This run uses the IHP SG13G2 PDK with a modified .lib file. The gates' delay, capacitance and power values were changed, so the results differ from those of the original IHP SG13G2. The other PDK files (.lef, .gds, wire RC) are unchanged.

[src/rtl/alu_seq_pipe.sv]
// Handshaked WIDTH-bit ALU: single-cycle ops register in one cycle; MUL/MAC use an iterative shift-add engine.
// Optional feature macro: ALU_SAT_EN (signed saturation on op 000 ADD).
module alu_seq_pipe #(
    parameter int WIDTH    = 24,
    parameter int SHAMT_W  = $clog2(WIDTH),
    parameter int MUL_STEP = 1
) (
    input  logic             clk,
    input  logic             rst_n,
    input  logic             in_valid,
    output logic             in_ready,
    input  logic [2:0]       op,
    input  logic [WIDTH-1:0] a,
    input  logic [WIDTH-1:0] b,
    input  logic [WIDTH-1:0] c,
    output logic             out_valid,
    input  logic             out_ready,
    output logic [WIDTH-1:0] y,
    output logic             z,
    output logic             lt,
    output logic             busy,
    output logic [1:0]       o_state
);

    // Handshake: a transfer happens on a rising edge where valid && ready are both high;
    // producers hold their payload stable while valid && !ready.

    localparam int N_STEPS = WIDTH / MUL_STEP;
    localparam int CNT_W   = $clog2(N_STEPS + 1);
    localparam logic [CNT_W-1:0] LAST_STEP = CNT_W'(N_STEPS - 1);

    localparam logic [1:0] S_IDLE = 2'd0;
    localparam logic [1:0] S_MUL  = 2'd1;
    localparam logic [1:0] S_HOLD = 2'd2;

    localparam logic [2:0] OP_ADD    = 3'b000;
    localparam logic [2:0] OP_MUL    = 3'b001;
    localparam logic [2:0] OP_PASS_B = 3'b010;
    localparam logic [2:0] OP_ADDR   = 3'b011;
    localparam logic [2:0] OP_OR     = 3'b100;
    localparam logic [2:0] OP_LUI    = 3'b101;
    localparam logic [2:0] OP_SRA    = 3'b110;
    localparam logic [2:0] OP_MAC    = 3'b111;

    logic [1:0]       r_state;
    logic [WIDTH-1:0] r_mcand;
    logic [WIDTH-1:0] r_mplier;
    logic [WIDTH-1:0] r_acc;
    logic [WIDTH-1:0] r_addend;
    logic [CNT_W-1:0] r_cnt;
    logic             r_out_valid;
    logic [WIDTH-1:0] r_y;
    logic             r_z;
    logic             r_lt;
    logic             r_busy;

    logic             w_accept;
    logic             w_is_mul;
    logic             w_lt_in;
    logic [WIDTH-1:0] w_sum;
    logic [WIDTH-1:0] w_add_y;
    logic [WIDTH-1:0] w_sra;
    logic [SHAMT_W-1:0] w_shamt;
    logic [WIDTH-1:0] w_single_y;
    logic [WIDTH-1:0] w_partial;
    logic [WIDTH-1:0] w_mul_y;

    assign in_ready  = rst_n && (r_state == S_IDLE) && (!r_out_valid || out_ready);
    assign w_accept  = in_valid && in_ready;
    assign w_is_mul  = (op == OP_MUL) || (op == OP_MAC);
    assign w_lt_in   = $signed(a) < $signed(b);
    assign w_sum     = a + b;
    assign w_shamt   = b[SHAMT_W-1:0];
    // Arithmetic shift of a signed value fills with sign bits even for amounts >= WIDTH.
    assign w_sra     = WIDTH'($signed(a) >>> w_shamt);

`ifdef ALU_SAT_EN
    localparam logic [WIDTH-1:0] MAX_POS = {1'b0, {(WIDTH-1){1'b1}}};
    localparam logic [WIDTH-1:0] MIN_NEG = {1'b1, {(WIDTH-1){1'b0}}};
    logic w_ovf;
    assign w_ovf   = (a[WIDTH-1] == b[WIDTH-1]) && (w_sum[WIDTH-1] != a[WIDTH-1]);
    assign w_add_y = w_ovf ? (a[WIDTH-1] ? MIN_NEG : MAX_POS) : w_sum;
`else
    assign w_add_y = w_sum;
`endif

    always_comb begin
        w_single_y = '0;
        case (op)
            OP_ADD:            w_single_y = w_add_y;
            OP_ADDR:           w_single_y = w_sum;
            OP_OR:             w_single_y = a | b;
            OP_PASS_B, OP_LUI: w_single_y = b;
            OP_SRA:            w_single_y = w_sra;
            default:           w_single_y = '0;
        endcase
    end

    // One engine step: add the multiplicand shifted by each of the MUL_STEP low multiplier bits.
    always_comb begin
        w_partial = '0;
        for (int k = 0; k < MUL_STEP; k++) begin
            if (r_mplier[k]) begin
                w_partial = w_partial + (r_mcand << k);
            end
        end
    end

    assign w_mul_y = r_acc + w_partial + r_addend;

    always_ff @(posedge clk) begin
        if (!rst_n) begin
            r_state     <= S_IDLE;
            r_mcand     <= '0;
            r_mplier    <= '0;
            r_acc       <= '0;
            r_addend    <= '0;
            r_cnt       <= '0;
            r_out_valid <= 1'b0;
            r_y         <= '0;
            r_z         <= 1'b0;
            r_lt        <= 1'b0;
            r_busy      <= 1'b0;
        end else begin
            case (r_state)
                S_IDLE: begin
                    if (r_out_valid && out_ready) begin
                        r_out_valid <= 1'b0;
                    end
                    if (w_accept) begin
                        r_lt <= w_lt_in;
                        if (w_is_mul) begin
                            r_state  <= S_MUL;
                            r_busy   <= 1'b1;
                            r_mcand  <= a;
                            r_mplier <= b;
                            r_acc    <= '0;
                            r_addend <= (op == OP_MAC) ? c : '0;
                            r_cnt    <= '0;
                        end else begin
                            r_y         <= w_single_y;
                            r_z         <= (w_single_y == '0);
                            r_out_valid <= 1'b1;
                        end
                    end
                end
                S_MUL: begin
                    r_acc    <= r_acc + w_partial;
                    r_mcand  <= r_mcand << MUL_STEP;
                    r_mplier <= r_mplier >> MUL_STEP;
                    r_cnt    <= r_cnt + CNT_W'(1);
                    if (r_cnt == LAST_STEP) begin
                        r_y         <= w_mul_y;
                        r_z         <= (w_mul_y == '0);
                        r_out_valid <= 1'b1;
                        r_busy      <= 1'b0;
                        r_state     <= S_HOLD;
                    end
                end
                S_HOLD: begin
                    if (out_ready) begin
                        r_out_valid <= 1'b0;
                        r_state     <= S_IDLE;
                    end
                end
                default: r_state <= S_IDLE;
            endcase
        end
    end

    assign out_valid = r_out_valid;
    assign y         = r_y;
    assign z         = r_z;
    assign lt        = r_lt;
    assign busy      = r_busy;
    assign o_state   = r_state;

endmodule

[config.mk]
export PLATFORM = ihp-sg13g2
export DESIGN_NAME = alu_seq_pipe
export DESIGN_NICKNAME = d
export VERILOG_FILES = /design/src/rtl/alu_seq_pipe.sv
export SDC_FILE = /design/constraint.sdc
export NUM_CORES = 1
export LEC_CHECK = 0
export BUFFER_PORTS_ARGS = -buffer_cell sg13g2_buf_2
export CAP_MARGIN = 25
export CORE_MARGIN = 25
export CORE_UTILIZATION = 63
export CTS_BUF_LIST = sg13g2_buf_8
export DETAILED_ROUTE_END_ITERATION = 6
export LIB_FILES = /design/modified/sg13g2_stdcell_typ_1p20V_25C.lib
export PLACE_DENSITY = 0.8
export SLEW_MARGIN = 10
export SYNTH_ARGS = -nofsm -noshare
export SYNTH_HDL_FRONTEND = slang
export SYNTH_SLANG_ARGS = --single-unit
[constraint.sdc]
create_clock -name clk -period 19.8 [get_ports clk]
set_input_delay 2.97 -clock clk [delete_from_list [all_inputs] [get_ports clk]]
set_output_delay 2.97 -clock clk [all_outputs]
set_load 0.02 [all_outputs]
[ihp-sg13g2_excerpts/config.mk]
# Some lines of ihp-sg13g2/config.mk
# The design's config.mk overrides what is set with ?=.
export DONT_USE_CELLS += \
sg13g2_lgcp_1 \
sg13g2_sighold \
sg13g2_slgcp_1 \
sg13g2_dfrbp_2
export IO_PLACER_V ?= Metal2
export IO_PLACER_H ?= Metal3
export CORE_MARGIN ?= 17.5
export PLACE_DENSITY ?= 0.65
export MIN_ROUTING_LAYER    ?= Metal2
export MAX_ROUTING_LAYER    ?= Metal5
[ihp-sg13g2_excerpts/tech.lef]
# Some lines of ihp-sg13g2/lef/sg13g2_tech.lef
LAYER Metal1
  TYPE ROUTING ;
  DIRECTION HORIZONTAL ;
  PITCH 0.42 ;
  WIDTH 0.16 ;
END Metal1
LAYER Metal2
  TYPE ROUTING ;
  DIRECTION VERTICAL ;
  PITCH 0.48 ;
  WIDTH 0.20 ;
END Metal2
LAYER Metal3
  TYPE ROUTING ;
  DIRECTION HORIZONTAL ;
  PITCH 0.42 ;
  WIDTH 0.20 ;
END Metal3
LAYER Metal4
  TYPE ROUTING ;
  DIRECTION VERTICAL ;
  PITCH 0.48 ;
  WIDTH 0.20 ;
END Metal4
LAYER Metal5
  TYPE ROUTING ;
  DIRECTION HORIZONTAL ;
  PITCH 0.42 ;
  WIDTH 0.20 ;
END Metal5
# Some lines of ihp-sg13g2/lef/sg13g2_stdcell.lef
SITE CoreSite
  CLASS CORE ;
  SIZE 0.48 BY 3.78 ;
END CoreSite
[ihp-sg13g2_excerpts/setRC.tcl]
# Some lines of ihp-sg13g2/setRC.tcl
# kohm/um and pF/um, for estimates until the routed wires are extracted.
set_layer_rc -layer Metal2 -resistance 2.53519E-03 -capacitance 1.69121E-04
set_layer_rc -layer Metal3 -resistance 1.54329E-03 -capacitance 1.82832E-04
set_layer_rc -layer Metal4 -resistance 6.31424E-04 -capacitance 1.66454E-04
set_layer_rc -layer Metal5 -resistance 6.84051E-04 -capacitance 8.57431E-05
set_wire_rc -signal -resistance 2.07259E-03 -capacitance 1.73072E-04
set_wire_rc -clock -resistance 2.48603E-03 -capacitance 1.44812E-04
[ihp-sg13g2_excerpts/modified/cells.lib]
/* Modified .lib (not the original IHP SG13G2 values) */
/* An excerpt, not the whole library; the values are the modified ones that the flow read. It holds,
   for a selection of cell families, the type with the most instances after synthesis. It also
   covers part of the worst setup path after layout. Some of that path's arcs have their delay
   table, with only the index points near the path's slews and loads. Of an arc's conditions, only
   those that set its delay on the path are kept. Further tables are examples, with their first few
   index points only. Other cells, attributes and tables are omitted. */
/* /design/modified/sg13g2_stdcell_typ_1p20V_25C.lib (modified) */
library (sg13g2_stdcell_typ_1p20V_25C) {
  delay_model : table_lookup;
  capacitive_load_unit (1,pf);
  leakage_power_unit : "1pW";
  time_unit : "1ns";
  voltage_unit : "1V";
  nom_voltage : 1.2;
  power_lut_template (POWER_7x7ds1) {
    variable_1 : input_transition_time;
    variable_2 : total_output_net_capacitance;
  }
  lu_table_template (TIMING_DELAY_7x7ds1) {
    variable_1 : input_net_transition;
    variable_2 : total_output_net_capacitance;
  }
  power_lut_template (passive_POWER_7x1ds1) {
    variable_1 : input_transition_time;
  }
  cell (sg13g2_a21oi_1) {
    area : 9.072;
    cell_leakage_power : 95.0159;
    pin (Y) {
      direction : "output";
      function : "!((A1*A2)+B1)";
      internal_power () {
        related_pin : "B1";
        rise_power (POWER_7x7ds1) {
          index_1 ("0.0186, 0.0966, 0.174");
          index_2 ("0.001, 0.0234, 0.039");
          values ( \
            "0.00246935, 0.00296204, 0.00291659", \
            "0.0024039, 0.00268801, 0.0027409", \
            "0.00257347, 0.00260372, 0.00266924" \
          );
        }
      }
    }
    pin (A1) {
      direction : "input";
      capacitance : 0.00421949;
    }
    pin (A2) {
      direction : "input";
      capacitance : 0.00426929;
    }
    pin (B1) {
      direction : "input";
      capacitance : 0.00402961;
    }
  }
  cell (sg13g2_a22oi_1) {
    area : 10.8486;
    pin (Y) {
      direction : "output";
      function : "!((A1*A2)+(B1*B2))";
      timing () {
        related_pin : "B1";
        timing_sense : negative_unate;
        timing_type : combinational;
        when : "(A1 * !A2)";
        cell_rise (TIMING_DELAY_7x7ds1) {
          index_1 ("0.174, 0.3294");
          index_2 ("0.0234, 0.039");
          values ( \
            "0.464745, 0.628011", \
            "0.574792, 0.751639" \
          );
        }
      }
    }
    pin (A1) {
      direction : "input";
      capacitance : 0.00434505;
    }
    pin (A2) {
      direction : "input";
      capacitance : 0.00433397;
    }
    pin (B1) {
      direction : "input";
      capacitance : 0.00425302;
    }
    pin (B2) {
      direction : "input";
      capacitance : 0.00422155;
    }
  }
  cell (sg13g2_and2_1) {
    area : 9.072;
    cell_leakage_power : 202.287;
    pin (X) {
      direction : "output";
      function : "(A*B)";
    }
    pin (A) {
      direction : "input";
      capacitance : 0.00381384;
    }
    pin (B) {
      direction : "input";
      capacitance : 0.00380418;
    }
  }
  cell (sg13g2_and3_1) {
    area : 12.7008;
    pin (X) {
      direction : "output";
      function : "(A*B*C)";
      timing () {
        related_pin : "B";
        timing_sense : positive_unate;
        timing_type : combinational;
        cell_rise (TIMING_DELAY_7x7ds1) {
          index_1 ("0.0186, 0.0966, 0.174");
          index_2 ("0.001, 0.0234, 0.039");
          values ( \
            "0.135774, 0.239164, 0.299587", \
            "0.1778, 0.282178, 0.342652", \
            "0.209002, 0.31566, 0.376271" \
          );
        }
      }
    }
    pin (A) {
      direction : "input";
      capacitance : 0.00380358;
    }
    pin (B) {
      direction : "input";
      capacitance : 0.00377161;
    }
    pin (C) {
      direction : "input";
      capacitance : 0.00378372;
    }
  }
  cell (sg13g2_buf_1) {
    area : 7.2576;
    cell_leakage_power : 161.063;
    pin (X) {
      direction : "output";
      function : "A";
      timing () {
        related_pin : "A";
        timing_sense : positive_unate;
        timing_type : combinational;
        cell_rise (TIMING_DELAY_7x7ds1) {
          index_1 ("0.3294, 0.6408, 1.263");
          index_2 ("0.039, 0.0648, 0.108");
          values ( \
            "0.401283, 0.518009, 0.713661", \
            "0.476151, 0.592728, 0.787653", \
            "0.583871, 0.699518, 0.894707" \
          );
        }
      }
    }
    pin (A) {
      direction : "input";
      capacitance : 0.00276134;
    }
  }
  cell (sg13g2_dfrbpq_1) {
    area : 48.9888;
    cell_leakage_power : 551.357;
    pin (Q) {
      direction : "output";
      function : "IQ";
      timing () {
        related_pin : "CLK";
        timing_sense : non_unate;
        timing_type : rising_edge;
        cell_fall (TIMING_DELAY_7x7ds1) {
          index_1 ("0.0186, 0.0966");
          index_2 ("0.0234, 0.039");
          values ( \
            "0.342954, 0.399719", \
            "0.404839, 0.461829" \
          );
        }
      }
    }
    pin (CLK) {
      direction : "input";
      capacitance : 0.00329592;
      internal_power () {
        rise_power (passive_POWER_7x1ds1) {
          index_1 ("0.0186, 0.0966, 0.174");
          values ( \
            "0.0132562, 0.0127926, 0.0128243" \
          );
        }
      }
    }
    pin (D) {
      direction : "input";
      capacitance : 0.00168935;
    }
    pin (RESET_B) {
      direction : "input";
      capacitance : 0.00605313;
    }
    ff (IQ,IQN) {
      clear : "RESET_B'";
      clocked_on : "CLK";
      next_state : "D";
    }
  }
  cell (sg13g2_inv_1) {
    area : 5.4432;
    cell_leakage_power : 46.6224;
    pin (Y) {
      direction : "output";
      function : "!(A)";
      timing () {
        related_pin : "A";
        timing_sense : negative_unate;
        timing_type : combinational;
        cell_rise (TIMING_DELAY_7x7ds1) {
          index_1 ("0.0186, 0.0966, 0.174");
          index_2 ("0.001, 0.0234");
          values ( \
            "0.0337261, 0.139231", \
            "0.0653268, 0.208902", \
            "0.0811133, 0.264089" \
          );
        }
      }
    }
    pin (A) {
      direction : "input";
      capacitance : 0.0042725;
    }
  }
  cell (sg13g2_mux2_1) {
    area : 18.144;
    cell_leakage_power : 381.825;
    pin (X) {
      direction : "output";
      function : "(!S*A0)+(S*A1)";
      timing () {
        related_pin : "A0";
        timing_sense : positive_unate;
        timing_type : combinational;
        cell_rise (TIMING_DELAY_7x7ds1) {
          index_1 ("0.0186, 0.0966, 0.174");
          index_2 ("0.001, 0.0234, 0.039");
          values ( \
            "0.0824283, 0.156109, 0.202423", \
            "0.119481, 0.193509, 0.239924", \
            "0.144695, 0.219655, 0.266219" \
          );
        }
      }
    }
    pin (A0) {
      direction : "input";
      capacitance : 0.00383716;
    }
    pin (A1) {
      direction : "input";
      capacitance : 0.00398076;
    }
    pin (S) {
      direction : "input";
      capacitance : 0.00696943;
    }
  }
  cell (sg13g2_nand2_1) {
    area : 7.2576;
    cell_leakage_power : 109.682;
    pin (Y) {
      direction : "output";
      function : "!(A*B)";
      internal_power () {
        related_pin : "B";
        rise_power (POWER_7x7ds1) {
          index_1 ("0.0186, 0.0966, 0.174");
          index_2 ("0.001, 0.0234, 0.039");
          values ( \
            "0.00278132, 0.00299168, 0.00295649", \
            "0.0025638, 0.00279759, 0.002805", \
            "0.00272968, 0.00270966, 0.00276257" \
          );
        }
      }
    }
    pin (A) {
      direction : "input";
      capacitance : 0.00294365;
    }
    pin (B) {
      direction : "input";
      capacitance : 0.00303768;
    }
  }
  cell (sg13g2_nand3_1) {
    area : 9.072;
    pin (Y) {
      direction : "output";
      function : "!(A*B*C)";
      timing () {
        related_pin : "C";
        timing_sense : negative_unate;
        timing_type : combinational;
        cell_fall (TIMING_DELAY_7x7ds1) {
          index_1 ("0.3294, 0.6408");
          index_2 ("0.0234, 0.039");
          values ( \
            "0.389966, 0.522114", \
            "0.488888, 0.636806" \
          );
        }
      }
    }
    pin (A) {
      direction : "input";
      capacitance : 0.00293737;
    }
    pin (B) {
      direction : "input";
      capacitance : 0.00306968;
    }
    pin (C) {
      direction : "input";
      capacitance : 0.00303875;
    }
  }
  cell (sg13g2_nor2_1) {
    area : 7.2576;
    cell_leakage_power : 88.7281;
    pin (Y) {
      direction : "output";
      function : "!(A+B)";
    }
    pin (A) {
      direction : "input";
      capacitance : 0.00380085;
    }
    pin (B) {
      direction : "input";
      capacitance : 0.00364882;
    }
  }
  cell (sg13g2_nor4_2) {
    area : 21.7728;
    pin (Y) {
      direction : "output";
      function : "!(A+B+C+D)";
      timing () {
        related_pin : "A";
        timing_sense : negative_unate;
        timing_type : combinational;
        cell_rise (TIMING_DELAY_7x7ds1) {
          index_1 ("0.174, 0.3294, 0.6408");
          index_2 ("0.001, 0.0468");
          values ( \
            "0.2683, 0.755394", \
            "0.30789, 0.815454", \
            "0.353913, 0.916389" \
          );
        }
      }
    }
    pin (A) {
      direction : "input";
      capacitance : 0.0071986;
    }
    pin (B) {
      direction : "input";
      capacitance : 0.00714645;
    }
    pin (C) {
      direction : "input";
      capacitance : 0.00709007;
    }
    pin (D) {
      direction : "input";
      capacitance : 0.00691746;
    }
  }
  cell (sg13g2_o21ai_1) {
    area : 9.072;
    cell_leakage_power : 149.435;
    pin (Y) {
      direction : "output";
      function : "!((A1+A2)*B1)";
      timing () {
        related_pin : "A2";
        timing_sense : negative_unate;
        timing_type : combinational;
        cell_rise (TIMING_DELAY_7x7ds1) {
          index_1 ("0.0186, 0.0966, 0.174");
          index_2 ("0.001, 0.0234");
          values ( \
            "0.0655019, 0.242328", \
            "0.0984451, 0.282231", \
            "0.121567, 0.32121" \
          );
        }
      }
    }
    pin (A1) {
      direction : "input";
      capacitance : 0.00445045;
    }
    pin (A2) {
      direction : "input";
      capacitance : 0.00440959;
    }
    pin (B1) {
      direction : "input";
      capacitance : 0.00423671;
    }
  }
  cell (sg13g2_or2_1) {
    area : 9.072;
    cell_leakage_power : 153.959;
    pin (X) {
      direction : "output";
      function : "(A+B)";
    }
    pin (A) {
      direction : "input";
      capacitance : 0.00330813;
    }
    pin (B) {
      direction : "input";
      capacitance : 0.00307814;
    }
  }
  cell (sg13g2_or4_2) {
    area : 16.3296;
    pin (X) {
      direction : "output";
      function : "(A+B+C+D)";
      timing () {
        related_pin : "A";
        timing_sense : positive_unate;
        timing_type : combinational;
        cell_rise (TIMING_DELAY_7x7ds1) {
          index_1 ("0.174, 0.3294, 0.6408");
          index_2 ("0.001, 0.0468");
          values ( \
            "0.295099, 0.441901", \
            "0.388217, 0.543573", \
            "0.524919, 0.694766" \
          );
        }
      }
    }
    pin (A) {
      direction : "input";
      capacitance : 0.00344101;
    }
    pin (B) {
      direction : "input";
      capacitance : 0.00334347;
    }
    pin (C) {
      direction : "input";
      capacitance : 0.00330109;
    }
    pin (D) {
      direction : "input";
      capacitance : 0.0031866;
    }
  }
  cell (sg13g2_tiehi) {
    area : 7.2576;
    cell_leakage_power : 60.9694;
    pin (L_HI) {
      direction : "output";
      function : "1";
    }
  }
  cell (sg13g2_xnor2_1) {
    area : 14.5152;
    cell_leakage_power : 144.128;
    pin (Y) {
      direction : "output";
      function : "!(A^B)";
      timing () {
        related_pin : "A";
        timing_sense : non_unate;
        timing_type : combinational;
        cell_rise (TIMING_DELAY_7x7ds1) {
          index_1 ("0.3294, 0.6408, 1.263");
          index_2 ("0.0234, 0.039");
          values ( \
            "0.469864, 0.623976", \
            "0.595444, 0.773597", \
            "0.775042, 0.997984" \
          );
        }
      }
    }
    pin (A) {
      direction : "input";
      capacitance : 0.00646506;
    }
    pin (B) {
      direction : "input";
      capacitance : 0.00585156;
    }
  }
}
# results with the modified .lib
### The excerpt's cells in the synthesized netlist

Instances and area:

| library cell | number | area of all instances (µm²) |
|---|---|---|
| nand2_1 | 270 | 1959.6 |
| a21oi_1 | 238 | 2159.1 |
| nor2_1 | 238 | 1727.3 |
| buf_1 | 206 | 1495.1 |
| o21ai_1 | 167 | 1515.0 |
| dfrbpq_1 | 131 | 6417.5 |
| inv_1 | 96 | 522.5 |
| xnor2_1 | 84 | 1219.3 |
| a22oi_1 | 73 | 791.9 |
| mux2_1 | 72 | 1306.4 |
| nand3_1 | 60 | 544.3 |
| and2_1 | 33 | 299.4 |
| or2_1 | 25 | 226.8 |
| and3_1 | 11 | 139.7 |
| nor4_2 | 3 | 65.3 |
| or4_2 | 1 | 16.3 |
| tiehi | 1 | 7.3 |
| types not in the excerpt (26) | 340 | 4334.6 |
| total | 2049 | 24747.5 |

### Worst setup path after layout, arc by arc

Extracted parasitics: loads include the wires, and delays are computed at the effective capacitance, not at the whole load.

| launch | value |
|---|---|
| kind | register to register |
| launch clock arrival | 0.5884 ns |

Arcs:

| library cell | pins | edges | wire delay to the input (ns) | input transition (ns) | load capacitance (pF) | cell delay (ns) |
|---|---|---|---|---|---|---|
| dfrbpq_1 | CLK->Q | rise->fall | 0.0000 | 0.0497 | 0.0381 | 0.4210 |
| a22oi_1 | B2->Y | fall->rise | 0.0005 | 0.1998 | 0.0312 | 0.5480 |
| or3_2 | C->X | rise->rise | 0.0007 | 0.5229 | 0.0199 | 0.4620 |
| and3_1 | B->X | rise->rise | 0.0002 | 0.1277 | 0.0184 | 0.2722 |
| nor3_2 | B->Y | rise->fall | 0.0002 | 0.1367 | 0.0243 | 0.1806 |
| a221oi_1 | B1->Y | fall->rise | 0.0006 | 0.1599 | 0.0142 | 0.4670 |
| buf_1 | A->X | rise->rise | 0.0001 | 0.4365 | 0.0401 | 0.4315 |
| or4_2 | A->X | rise->rise | 0.0005 | 0.2769 | 0.0203 | 0.4209 |
| nand3_1 | B->Y | rise->fall | 0.0004 | 0.1161 | 0.0140 | 0.2236 |
| a22oi_1 | B1->Y | fall->rise | 0.0001 | 0.2085 | 0.0277 | 0.5344 |
| nand3_1 | C->Y | rise->fall | 0.0001 | 0.4883 | 0.0243 | 0.4486 |
| a22oi_1 | B2->Y | fall->rise | 0.0002 | 0.3386 | 0.0362 | 0.7069 |
| a22oi_1 | A1->Y | rise->fall | 0.0009 | 0.6329 | 0.0140 | 0.5043 |
| nor3_2 | A->Y | fall->rise | 0.0002 | 0.3783 | 0.0185 | 0.3917 |
| a221oi_1 | A2->Y | rise->fall | 0.0002 | 0.3147 | 0.0101 | 0.3552 |
| nor4_2 | A->Y | fall->rise | 0.0002 | 0.2448 | 0.0210 | 0.5031 |
| xnor2_1 | A->Y | rise->rise | 0.0006 | 0.4179 | 0.0300 | 0.5734 |
| nor3_1 | C->Y | rise->fall | 0.0007 | 0.4833 | 0.0129 | 0.2938 |
| a21o_1 | B1->X | fall->fall | 0.0001 | 0.2295 | 0.0072 | 0.3168 |
| o21ai_1 | A2->Y | fall->rise | 0.0001 | 0.0880 | 0.0051 | 0.1283 |
| nor2b_1 | B_N->Y | rise->rise | 0.0000 | 0.1041 | 0.0058 | 0.2378 |

| at the end point | value |
|---|---|
| arrival time | 9.0160 ns |
| data required time | 20.1321 ns |
| setup slack | 11.1161 ns |

# results with the modified .lib
==> summary.txt <==
Status
  – Status: complete, but fails checks
  – Failing checks: fanout limit

Synthesis
  – Yosys cell types: 43
  – Post-Syn Instances: 2049
  – Top cells by area, synth: dfrbpq_1 (26%), a21oi_1 (8.7%), nand2_1 (7.9%)
  – Area leader, netlist: dfrbpq_1
  – FF+latch count, synth: 131
  – Synthesized area: 24800 um2
  – Seq/Total Area, Yosys: 25.9%
  – Synthesis warning total: 1
  – Synth Area per Inst: 12.1 um2
  – Share of the synthesized area in the top cell type: 25.9%

Timing
  – Slew HR: 39.8%
  – Final worst-path cycle share: 43.9%
  – RSZ-0062 raised after global routing: false
  – Min cycle time layout: 8.68 ns
  – Final setup viols: 0
  – Worst-margin pin slew: 1.51 ns
  – Final Max Slew Viols: 0
  – Clock skew: 0.0185 ns
  – Setup TNS: 0 ns
  – Pins over their fanout limit: 1
  – Fin. Hold Viols: 0
  – Fmax: 115 MHz

Global route
  – Total gr overflow: 0
  – First-pass GRT wire length: 95.7 mm
  – Largest net degree at the start of global routing: 17
  – Initial antenna violation count: 0
  – Overall Global Routing Usage: 13.2%
  – Vias in the first global route: 14100

Pwr
  – Maximum vdd drop: 1.10 mV
  – P_leak: 940 nW
  – Combinational fraction of design power: 15.1%
  – Clock Power Share: 38.2%
  – P per Cell Area: 34.8 nW/um2
  – Int Pwr: 0.753 mW
  – Switching Share: 20.2%
  – Share of power burned in registers: 46.7%
  – Switching power: 0.191 mW

Critical path
  – Critical path type: reg -> reg
  – Reg2Reg Depth: 20
  – CP Capture Type: register
  – Worst endpoint data arrival time: 9.02 ns
  – Critical Path Source Type: register
  – R2r startpoint: r_acc[1]$_SDFFE_PN0P_
  – Most used cell, CP: a22oi_1
  – Crit Path Max Fanout: 8
  – Crit path max-delay family: compound AO/OA/AOI/OAI gates
  – CP Data Required Time: 20.13 ns
  – Reg2Reg Setup Slack: 11.12 ns
  – R2R Path End: y[23]$_SDFFE_PN0P_
  – Critical Path Sink: y[23]$_SDFFE_PN0P_
  – Critical path cell sequence: a22oi_1, or3_2, and3_1, nor3_2, a221oi_1, buf_1, or4_2, nand3_1, a22oi_1, nand3_1, a22oi_1, a22oi_1, nor3_2, a221oi_1, nor4_2, xnor2_1, nor3_1, a21o_1, o21ai_1, nor2b_1
  – Buf+Inv Stages, Crit Path: 1
  – Total stage count of the critical path: 20
  – Crit path max-delay cell type: a22oi_1
  – Worst path max stage delay: 0.71 ns
  – CP Launch Point: r_acc[1]$_SDFFE_PN0P_

Clock tree
  – Post-CTS setup buffers: 0
  – H-Tree Depth: 5
  – # resized after CTS: 0
  – CTS Root Cell: buf_8
  – Hold buffers post-CTS: 0
  – CTS max path bufs: 3
  – Worst skew pair latency: 0.59 ns
  – Clk slew on worst S/H paths: 0.05 ns
  – CTS tree: done
  – Num CTS Buffers: 49
  – Clock Sinks: 131

Floorplan
  – Starting Density: 63.7%
  – Die width: 248 um
  – Tapcell Cnt: 0
  – Row cnt: 52
  – Die area: 61600 um2
  – CORE AREA: 38900 um2
  – Io pins: 110
  – Die Y-Extent: 248 um

Final layout
  – N_diodes: 0
  – Fill count: 2042
  – Non-filler cells, final: 2278
  – Layout area overhead: 9.59%
  – Fin nets: 2356
  – Share of cells above drive strength 1: 8.12%

Worst hold path
  – Hold Crit Class: reg -> reg
  – Hold Path Depth: 2

Detailed routing
  – ANT nets after route: 0
  – Via count: 15200
  – Drt drc: 0
  – Initial DRT Pass Iterations: 5
  – Initial DRC Count: 1371
  – Final WL: 62.2 mm
  – Vias per inst: 6.69
  – Wire per inst: 27.3 um

Placed design
  – RePlAce Congestion: 0.550
  – Hpwl dp: 50.3 mm
  – Port Buffers: 109
  – Placed instance count: 2226

Job
  – Maxcap violations: 0
flip-flops by register name, indices dropped and copies added (netlist names):
| register | cells |
|---|---|
| r_acc | 24 |
| r_addend | 24 |
| r_mcand | 24 |
| r_mplier | 24 |
| y | 24 |
| r_cnt | 5 |
| o_state | 2 |
| busy | 1 |
| lt | 1 |
| out_valid | 1 |
| z | 1 |
logic make-up after synthesis:
logic type / count (synthesis) / synth area share, %
buf+inv: 336 / 10.3
compound gates: 558 / 22.5
other cells: 1 / 0.0293
xor+xnor: 115 / 6.75
simple gates: 829 / 28.1
mux: 79 / 6.36
flops: 131 / 25.9
power groups by stage:
stage	Combinational, mW	Sequential, mW	Clock [mW]
5_1_grt	0.153	0.442	0.376
6_report	0.142	0.442	0.361
3_3_place_gp	0.136	0.447	0
2_1_floorplan	0.105	0.447	0
4_1_cts	0.139	0.441	0.362
3_5_place_dp	0.139	0.448	0
how the worst min path moves through the flow:
stage | slack (ns) | start | to
floorplan | 0.51 | r_mplier[23]$_SDFFE_PN0P_ | r_mplier[23]$_SDFFE_PN0P_
global placement | 0.51 | y[10]$_SDFFE_PN0P_ | y[10]$_SDFFE_PN0P_
detailed placement | 0.52 | y[5]$_SDFFE_PN0P_ | y[5]$_SDFFE_PN0P_
CTS | 0.54 | y[21]$_SDFFE_PN0P_ | y[21]$_SDFFE_PN0P_
global route | 0.57 | y[21]$_SDFFE_PN0P_ | y[21]$_SDFFE_PN0P_
finish | 0.54 | y[21]$_SDFFE_PN0P_ | y[21]$_SDFFE_PN0P_
cell type report:
type	count	area, um2	share of cell area [%]
Timing Repair Buffer	287	2280	8.41
Sequential cell	131	6420	23.7
Clock buffer	49	1160	4.26
Clock inverter	3	16.3	0.0602
Multi-Input combinational cell	1581	15800	58.2
Inverter	96	523	1.93
Tie cell	131	951	3.51
worst reg2reg max path, delay by kind of cell, from the launching register on:
| kind | cells | stage delay [ns] |
|---|---|---|
| AOI/OAI and AO/OA | 8 | 3.58 |
| and+or+nand+nor | 10 | 3.42 |
| xor gates and xnor gates | 1 | 0.57 |
| buffers and inverters | 1 | 0.43 |
| DFF | 1 | 0.42 |
metrics by stage:
stage | util (%) | setup WS, ns | power (mW) | cell area (um2) | hold WS [ns]
4_1_cts | 69.8 | 11.35 | 0.942 | 27100 | 0.543
3_5_place_dp | 66.8 | 10.86 | 0.586 | 26000 | 0.521
5_1_grt | 69.8 | 10.61 | 0.971 | 27100 | 0.572
6_report | 69.8 | 11.12 | 0.945 | 27100 | 0.539
3_3_place_gp | 66.8 | 11.13 | 0.584 | 26000 | 0.510
2_1_floorplan | - | 11.67 | 0.552 | 25700 | 0.514
routing by layer:
metal	share of wire (%)	GRT usage, %	routed length [um]	up-vias
Metal5	0.13	0	79	-
Metal3	42	19.6	26000	866
Metal2	49	34.2	30500	6956
Metal4	9.0	0.527	5630	12
Metal1	-	-	-	7406
placed cells by master, fill, tap and decap left out, drive strengths merged:
cell,n
or2,25
and2,33
a22oi,73
dfrbpq,131
nand2,271
buf,336
a221oi,39
or3,12
nand2b,27
nand4,19
or4,8
inv,99
nor4,20
nand3,60
tiehi,131
mux2,72
nand3b,9
nor3,60
o21ai,167
xor2,31
and4,9
a21o,32
mux4,7
and3,13
nor2b,23
xnor2,84
a21oi,247
nor2,240
cells in the mapped netlist, drive strengths merged:
library cell and number:
nor3 60, xor2 31, nand2b 27, inv 96
xnor2 84, a221oi 39, mux4 7, and3 13
buf 240, nor2 240, mux2 72, nand3 60
and2 33, a22oi 73, nand2 271, o21ai 167
nor4 20, nand3b 9, and4 9, a21o 32
nand4 19, or4 8, dfrbpq 131, or2 25
nor2b 23, tiehi 1, a21oi 247, or3 12
Note: power is estimated with default switching activity, not from simulation.
